[src/rtl/mem_arbiter_pkg.sv]
// Shared types for the LC-3 main-RAM arbiter: FSM states and port identifiers.
package mem_arbiter_pkg;

  localparam int unsigned N_PORTS  = 2;
  localparam int unsigned PORT_CPU = 0;
  localparam int unsigned PORT_DMA = 1;

  // One bit per requester, bit PORT_CPU = CPU, bit PORT_DMA = DMA/loader.
  typedef logic [N_PORTS-1:0] port_vec_t;

  typedef enum logic [1:0] {
    ST_IDLE   = 2'd0,
    ST_ACCESS = 2'd1,
    ST_RESP   = 2'd2
  } state_e;

endpackage

[src/rtl/mem_arbiter_if.sv]
// Arbiter bus: CPU request port, DMA/loader request port and the RAM-side strobe.
interface mem_arbiter_if
  import mem_arbiter_pkg::*;
#(
  parameter int unsigned ADDR_W = 16,
  parameter int unsigned DATA_W = 16
);

  logic              cpu_req;
  logic              cpu_we;
  logic [ADDR_W-1:0] cpu_addr;
  logic [DATA_W-1:0] cpu_wdata;
  logic [DATA_W-1:0] cpu_rdata;
  logic              cpu_rdy;

  logic              dma_req;
  logic              dma_we;
  logic [ADDR_W-1:0] dma_addr;
  logic [DATA_W-1:0] dma_wdata;
  logic [DATA_W-1:0] dma_rdata;
  logic              dma_ack;

  logic              ram_en;
  logic              ram_we;
  logic [ADDR_W-1:0] ram_addr;
  logic [DATA_W-1:0] ram_wdata;
  logic [DATA_W-1:0] ram_rdata;

  port_vec_t         grant;

  // Arbiter view.
  modport slave (
    input  cpu_req, cpu_we, cpu_addr, cpu_wdata,
    input  dma_req, dma_we, dma_addr, dma_wdata,
    input  ram_rdata,
    output cpu_rdata, cpu_rdy, dma_rdata, dma_ack,
    output ram_en, ram_we, ram_addr, ram_wdata, grant
  );

  // Requester / RAM environment view.
  modport master (
    output cpu_req, cpu_we, cpu_addr, cpu_wdata,
    output dma_req, dma_we, dma_addr, dma_wdata,
    output ram_rdata,
    input  cpu_rdata, cpu_rdy, dma_rdata, dma_ack,
    input  ram_en, ram_we, ram_addr, ram_wdata, grant
  );

endinterface

[src/rtl/mem_arbiter_rr_arb2.sv]
// Two-way round-robin picker; the last-grant register lives in the parent.
module rr_arb2
  import mem_arbiter_pkg::*;
(
  input  port_vec_t i_req,
  input  logic      i_last,   // 1: DMA won the previous grant
  output port_vec_t o_gnt_c
);

  // Single requester wins outright; a tie goes to the port that did not win last.
  always_comb begin
    o_gnt_c = '0;
    if (i_req == 2'b11) begin
      o_gnt_c[PORT_CPU] = i_last;
      o_gnt_c[PORT_DMA] = ~i_last;
    end else begin
      o_gnt_c = i_req;
    end
  end

endmodule

[src/rtl/mem_arbiter.sv]
// Arbiter/sequencer sharing the single-port main RAM between CPU and DMA ports.
module mem_arbiter
  import mem_arbiter_pkg::*;
#(
  parameter int unsigned WAIT_CYCLES = 1,
  parameter int unsigned ADDR_W      = 16,
  parameter int unsigned DATA_W      = 16
) (
  input  logic          clk,
  input  logic          arst,
  mem_arbiter_if.slave  bus
);

  localparam int unsigned CNT_W = $clog2(WAIT_CYCLES + 1);

  state_e            r_state;
  state_e            w_state_nxt;
  logic [CNT_W-1:0]  r_cnt;
  logic [CNT_W-1:0]  w_cnt_nxt;

  logic              r_last;     // 1: DMA owned the previous access
  logic              r_owner;    // 1: DMA owns the current access
  logic              r_we;
  logic [ADDR_W-1:0] r_addr;
  logic [DATA_W-1:0] r_wdata;
  logic [DATA_W-1:0] r_cpu_rdata;
  logic [DATA_W-1:0] r_dma_rdata;
  logic              r_cpu_rdy;
  logic              r_dma_ack;
  logic              r_ram_en;
  logic              r_ram_we;
  port_vec_t         r_grant;

  port_vec_t         w_req;
  port_vec_t         w_gnt;
  logic              w_sel_dma;
  logic              w_we_sel;
  logic [ADDR_W-1:0] w_addr_sel;
  logic [DATA_W-1:0] w_wdata_sel;
  logic              w_take;
  logic              w_done;
  logic              w_ram_en_nxt;
  logic              w_cpu_rdy_nxt;
  logic              w_dma_ack_nxt;
  port_vec_t         w_grant_nxt;

  assign w_req = {bus.dma_req, bus.cpu_req};

  rr_arb2 u_rr (
    .i_req   (w_req),
    .i_last  (r_last),
    .o_gnt_c (w_gnt)
  );

  // Steer the winning port's request fields toward the latch registers.
  always_comb begin
    w_sel_dma   = w_gnt[PORT_DMA];
    w_we_sel    = w_sel_dma ? bus.dma_we    : bus.cpu_we;
    w_addr_sel  = w_sel_dma ? bus.dma_addr  : bus.cpu_addr;
    w_wdata_sel = w_sel_dma ? bus.dma_wdata : bus.cpu_wdata;
  end

  // FSM state and wait counter.
  always_ff @(posedge clk or posedge arst) begin
    if (arst) begin
      r_state <= ST_IDLE;
      r_cnt   <= '0;
    end else begin
      r_state <= w_state_nxt;
      r_cnt   <= w_cnt_nxt;
    end
  end

  // Next state plus the next values of the registered strobes and pulses.
  always_comb begin
    w_state_nxt   = r_state;
    w_cnt_nxt     = r_cnt;
    w_take        = 1'b0;
    w_done        = 1'b0;
    w_ram_en_nxt  = 1'b0;
    w_cpu_rdy_nxt = 1'b0;
    w_dma_ack_nxt = 1'b0;
    w_grant_nxt   = r_grant;
    unique case (r_state)
      ST_IDLE: begin
        if (|w_req) begin
          w_take       = 1'b1;
          w_state_nxt  = ST_ACCESS;
          w_cnt_nxt    = CNT_W'(WAIT_CYCLES);
          w_ram_en_nxt = 1'b1;
          w_grant_nxt  = w_gnt;
        end
      end
      ST_ACCESS: begin
        if (r_cnt != '0) begin
          w_cnt_nxt = r_cnt - CNT_W'(1);
        end else begin
          w_done        = 1'b1;
          w_state_nxt   = ST_RESP;
          w_cpu_rdy_nxt = ~r_owner;
          w_dma_ack_nxt = r_owner;
        end
      end
      ST_RESP: begin
        w_state_nxt = ST_IDLE;
        w_grant_nxt = '0;
      end
      default: begin
        w_state_nxt = ST_IDLE;
        w_grant_nxt = '0;
      end
    endcase
  end

  // Request latches, RAM strobe, completion pulses and per-port read data.
  always_ff @(posedge clk or posedge arst) begin
    if (arst) begin
      r_last      <= 1'b1;
      r_owner     <= 1'b0;
      r_we        <= 1'b0;
      r_addr      <= '0;
      r_wdata     <= '0;
      r_cpu_rdata <= '0;
      r_dma_rdata <= '0;
      r_cpu_rdy   <= 1'b0;
      r_dma_ack   <= 1'b0;
      r_ram_en    <= 1'b0;
      r_ram_we    <= 1'b0;
      r_grant     <= '0;
    end else begin
      r_ram_en  <= w_ram_en_nxt;
      r_ram_we  <= w_ram_en_nxt & w_we_sel;
      r_cpu_rdy <= w_cpu_rdy_nxt;
      r_dma_ack <= w_dma_ack_nxt;
      r_grant   <= w_grant_nxt;
      if (w_take) begin
        r_owner <= w_sel_dma;
        r_last  <= w_sel_dma;
        r_we    <= w_we_sel;
        r_addr  <= w_addr_sel;
        r_wdata <= w_wdata_sel;
      end
      if (w_done && !r_we) begin
        if (r_owner) r_dma_rdata <= bus.ram_rdata;
        else         r_cpu_rdata <= bus.ram_rdata;
      end
    end
  end

  assign bus.cpu_rdata = r_cpu_rdata;
  assign bus.cpu_rdy   = r_cpu_rdy;
  assign bus.dma_rdata = r_dma_rdata;
  assign bus.dma_ack   = r_dma_ack;
  assign bus.ram_en    = r_ram_en;
  assign bus.ram_we    = r_ram_we;
  assign bus.ram_addr  = r_addr;
  assign bus.ram_wdata = r_wdata;
  assign bus.grant     = r_grant;

endmodule

[src/flat_wrapper.sv]
// flat-port wrapper written by rule: the top's interface ports become plain ports
module mem_arbiter_flat import mem_arbiter_pkg::*;
#(
  parameter int unsigned WAIT_CYCLES = 1,
  parameter int unsigned ADDR_W      = 16,
  parameter int unsigned DATA_W      = 16
)
  (clk, arst, bus_cpu_req, bus_cpu_we, bus_cpu_addr, bus_cpu_wdata, bus_dma_req, bus_dma_we, bus_dma_addr, bus_dma_wdata, bus_ram_rdata, bus_cpu_rdata, bus_cpu_rdy, bus_dma_rdata, bus_dma_ack, bus_ram_en, bus_ram_we, bus_ram_addr, bus_ram_wdata, bus_grant);
  mem_arbiter_if #(.ADDR_W(ADDR_W), .DATA_W(DATA_W)) bus_i ();
  input  logic clk;
  input  logic arst;
  input wire logic [$bits(bus_i.cpu_req)-1:0] bus_cpu_req;
  input wire logic [$bits(bus_i.cpu_we)-1:0] bus_cpu_we;
  input wire logic [$bits(bus_i.cpu_addr)-1:0] bus_cpu_addr;
  input wire logic [$bits(bus_i.cpu_wdata)-1:0] bus_cpu_wdata;
  input wire logic [$bits(bus_i.dma_req)-1:0] bus_dma_req;
  input wire logic [$bits(bus_i.dma_we)-1:0] bus_dma_we;
  input wire logic [$bits(bus_i.dma_addr)-1:0] bus_dma_addr;
  input wire logic [$bits(bus_i.dma_wdata)-1:0] bus_dma_wdata;
  input wire logic [$bits(bus_i.ram_rdata)-1:0] bus_ram_rdata;
  output wire logic [$bits(bus_i.cpu_rdata)-1:0] bus_cpu_rdata;
  output wire logic [$bits(bus_i.cpu_rdy)-1:0] bus_cpu_rdy;
  output wire logic [$bits(bus_i.dma_rdata)-1:0] bus_dma_rdata;
  output wire logic [$bits(bus_i.dma_ack)-1:0] bus_dma_ack;
  output wire logic [$bits(bus_i.ram_en)-1:0] bus_ram_en;
  output wire logic [$bits(bus_i.ram_we)-1:0] bus_ram_we;
  output wire logic [$bits(bus_i.ram_addr)-1:0] bus_ram_addr;
  output wire logic [$bits(bus_i.ram_wdata)-1:0] bus_ram_wdata;
  output wire logic [$bits(bus_i.grant)-1:0] bus_grant;
  assign bus_i.cpu_req = bus_cpu_req;
  assign bus_i.cpu_we = bus_cpu_we;
  assign bus_i.cpu_addr = bus_cpu_addr;
  assign bus_i.cpu_wdata = bus_cpu_wdata;
  assign bus_i.dma_req = bus_dma_req;
  assign bus_i.dma_we = bus_dma_we;
  assign bus_i.dma_addr = bus_dma_addr;
  assign bus_i.dma_wdata = bus_dma_wdata;
  assign bus_i.ram_rdata = bus_ram_rdata;
  assign bus_cpu_rdata = bus_i.cpu_rdata;
  assign bus_cpu_rdy = bus_i.cpu_rdy;
  assign bus_dma_rdata = bus_i.dma_rdata;
  assign bus_dma_ack = bus_i.dma_ack;
  assign bus_ram_en = bus_i.ram_en;
  assign bus_ram_we = bus_i.ram_we;
  assign bus_ram_addr = bus_i.ram_addr;
  assign bus_ram_wdata = bus_i.ram_wdata;
  assign bus_grant = bus_i.grant;
  mem_arbiter #(.WAIT_CYCLES(WAIT_CYCLES), .ADDR_W(ADDR_W), .DATA_W(DATA_W)) u_core (.clk(clk), .arst(arst), .bus(bus_i));
endmodule
[config.mk]
export PLATFORM = asap7
export DESIGN_NAME = mem_arbiter_flat
export DESIGN_NICKNAME = d
export VERILOG_FILES = /design/src/rtl/mem_arbiter_pkg.sv /design/src/rtl/mem_arbiter_if.sv /design/src/rtl/mem_arbiter_rr_arb2.sv /design/src/rtl/mem_arbiter.sv /design/src/flat_wrapper.sv
export SDC_FILE = /design/constraint.sdc
export NUM_CORES = 1
export LEC_CHECK = 0
export ABC_AREA = 1
export ABC_CLOCK_PERIOD_IN_PS = 320
export BUFFER_PORTS_ARGS = -buffer_cell BUFx2_ASAP7_75t_R
export CAP_MARGIN = 20
export CORE_AREA = 2 2 12.4 14.7
export CORNER = BC
export CTS_BUF_LIST = BUFx16f_ASAP7_75t_R
export DETAILED_ROUTE_END_ITERATION = 12
export DIE_AREA = 0 0 14.4 16.7
export PLACE_DENSITY = 0.81
export RECOVER_POWER = 25
export SLEW_MARGIN = 5
export SYNTH_ARGS = -nofsm -noshare
export SYNTH_HDL_FRONTEND = slang
export SYNTH_SLANG_ARGS = --single-unit
[constraint.sdc]
# times in ps, capacitances in fF
create_clock -name clk -period 320 [get_ports clk]
set_input_delay 64 -clock clk [delete_from_list [all_inputs] [get_ports clk]]
set_output_delay 64 -clock clk [all_outputs]
set_load 0.5 [all_outputs]
==> impl_metrics.env <==
export IMPL_drt_wl_total_um=1570
export IMPL_die_w_um=14.40
export IMPL_cpLargestDelayFamily="simple AND/OR/NAND/NOR gates"
export IMPL_cp_end_kind="flip-flop"
export IMPL_timing_final_crit_period_ps=213.4
export IMPL_root_buffer="BUFx16f"
export IMPL_clk_pin_slew_ps=9
export IMPL_pin_count=156
export IMPL_dr_pass1_iters=3
export IMPL_wl_m4_um=195
export IMPL_synth_ff_latch_count=76
export IMPL_place_ws_ps=71.59
export IMPL_period_share_pct=66.69
export IMPL_detail_route_iter0_violations=70
export IMPL_max_freq_mhz=4686
export IMPL_yosysTopAreaCellShare_pct=42.16
export IMPL_grt_pass1_vias=4917
export IMPL_grt_overflow_total=0
export IMPL_async_flop_share_pct=100.0
export IMPL_place_inst=812
export IMPL_portBuffers=155
export IMPL_vias=4946
export IMPL_seq_area_frac_synth_pct=42.16
export IMPL_die_y_um=16.70
export IMPL_path_cells="INVx1 > NOR2x1 > NAND3x1 > OAI21x1 > NAND2x1"
export IMPL_cts_tree="built"
export IMPL_ys_top_cells_by_count="INVx1, NAND2x1, DFFASRHQNx1, OAI21x1, AOI21x1"
export IMPL_syn_inst=511
export IMPL_slowest_stage="NAND3x1"
export IMPL_finalSetupViolCount=0
export IMPL_grtUsageTotal_pct=7.985
export IMPL_numCtsBuffers=9
export IMPL_hold_violations=0
export IMPL_min_path_type="reg -> reg"
export IMPL_ys_types=21
export IMPL_rows=46
export IMPL_antennaDiodeCount=0
export IMPL_netlist_area_um2=68.34
export IMPL_drt_vias_per_instance=5.981
export IMPL_peakVddDrop_uv=11940
export IMPL_clk_path_buf_depth=2
export IMPL_ys_flop_type="DFFASRHQNx1"
export IMPL_finalNonFillerCells=827
export IMPL_ys_top_cells_by_area="DFFASRHQNx1, OAI21x1, NAND2x1, AOI21x1, INVx1"
export IMPL_drc=0
export IMPL_worst_setup_path_start_kind="flip-flop"
export IMPL_fin_util_pct=67.53
export IMPL_area_growth_pct=26.58
export IMPL_postCtsSetupRepairBufs=0
export IMPL_drive_gt1_share_pct=25.58
export IMPL_run_status="completed"
export IMPL_yosysMostFrequentCell="INVx1"
export IMPL_wl_m3_um=752
export IMPL_leakagePower_nw=38.81
export IMPL_synth_largest_area_cell="DFFASRHQNx1"
export IMPL_clock_latency_ps=38
export IMPL_grt_first_pass_wirelength_um=2517
export IMPL_setup_ws_ps=106.6
export IMPL_power_density_nw_per_um2=26110
export IMPL_cp_required_ps=341
export IMPL_avgRoutedWirePerCell_um=1.898
export IMPL_grt_max_degree=39
export IMPL_nets=817
export IMPL_slew_headroom_pct=35.70
export IMPL_drtAntennaViolNets=0
export IMPL_dieArea_um2=240.5
export IMPL_yosys_warnings=1
export IMPL_hpwlAfterDp_um=1262
export IMPL_crit_path_max_incr_delay_ps=67
export IMPL_cts_resized=0
export IMPL_initial_core_util_pct=53.35
export IMPL_rsz0062_at_grt="no"
export IMPL_gp_congestion=0.5345
export IMPL_drt_m2_wl_um=517
export IMPL_fp_coreArea_um2=128.1
export IMPL_crit_fanout=16
export IMPL_fin_skew_ps=3.908
export IMPL_critical_path_buf_inv_count=1
export IMPL_crit_type="reg -> reg"
export IMPL_avgSynthCellArea_um2=0.1337
export IMPL_tns_ps=0
export IMPL_clock_sinks=76
export IMPL_htreeDepth=3
export IMPL_worst_pin_slew_ps=205.8
export IMPL_worstPathArrival_ps=234
export IMPL_maxCapViolations=0
export IMPL_hold_buffers=0
export IMPL_slew_violations=0
-- worst reg2reg max path: stages, from the launching register on --
cell,delay [ps]
DFFASRHQNx1,54
INVx1,14
NOR2x1,20
NAND3x1,67
OAI21x1,27
NAND2x1,15
-- per-stage QoR --
step                power (mW)  hold slack [ps]  area [µm²]
finish                   2.259            38.61       86.50
global route             2.352            38.99       86.50
CTS                      2.277            38.60       86.55
detailed placement       1.858            38.39       83.27
global placement         1.836            38.47       83.27
floorplan                1.595            36.97       71.62
-- cell families after synthesis --
group           count (synthesis)  synth area share [%]
compound gates                130                 22.15
buf+inv                       160                 12.95
flops                          76                 42.16
other cells                     1               0.06401
simple gates                  144                 22.68
-- cells in the final DEF, fill, tap and decap left out --
master       netlist  routed
NAND2x2            4       4
NOR2x2             2       3
AOI21x1           50      50
BUFx3              4       5
INVx2              1       5
NAND3x1           35      35
OAI22x1            1       1
TIEHIx1            1      76
BUFx2             13     157
OAI21x1           76      76
DFFASRHQNx1       76      76
AO21x1             1       1
INVx1            130     130
INVx4              1       2
NOR2x1            11      10
OA21x2             2       2
BUFx16f            0       9
INVx3              0       1
NAND2x1           92      92
-- worst paths after layout --
check / slack [ps] / start / cells after the start / endpoint
hold reg to reg: 39 / u_core.bus.grant[0]$_DFFE_PP0P_ / 1 / u_core.bus.grant[0]$_DFFE_PP0P_
setup / recovery: 107 / u_core.r_state[1]$_DFFE_PP0P_ / 5 / u_core.bus.cpu_rdata[4]$_DFFE_PP0P_
max in group asynchronous: 141 / arst / 3 / u_core.bus.dma_rdata[6]$_DFFE_PP0P_
min in group asynchronous: 78 / arst / 2 / u_core.bus.ram_addr[13]$_DFFE_PP0P_
hold / removal: 39 / u_core.bus.grant[0]$_DFFE_PP0P_ / 1 / u_core.bus.grant[0]$_DFFE_PP0P_
setup reg to reg: 107 / u_core.r_state[1]$_DFFE_PP0P_ / 5 / u_core.bus.cpu_rdata[4]$_DFFE_PP0P_
-- registers in the layout, indices dropped and copies added, names as in the netlist, 2 cells and up --
name and flops:
u_core.bus.cpu_rdata 16, u_core.bus.dma_rdata 16, u_core.bus.grant 2, u_core.bus.ram_addr 16, u_core.bus.ram_wdata 16, u_core.r_state 2
-- report_power, final --
group | leakage [nW] | switching [mW] | internal (mW)
Clock | 3.18 | 0.155 | 0.262
Combinational | 26.9 | 0.720 | 0.430
Sequential | 8.74 | 0.0704 | 0.620
Total | 38.8 | 0.946 | 1.31
-- final cells by class --
class	count	area (µm²)
Clock buffer	9	2.887
Clock inverter	6	0.3937
Fill cell	676	41.60
Inverter	132	5.832
Multi-Input combinational cell	274	30.69
Sequential cell	76	28.81
Tap cell	92	2.683
Tie cell	76	3.324
Timing Repair Buffer	162	11.88
-- metal layers --
metal  part of all wire [%]  GRT usage (%)
M3                       48          15.86
M5                      6.6          3.048
M4                       12          4.510
M6                        0              0
M7                        0              0
M2                       33          15.68
Note: power is estimated with default switching activity, not from simulation.
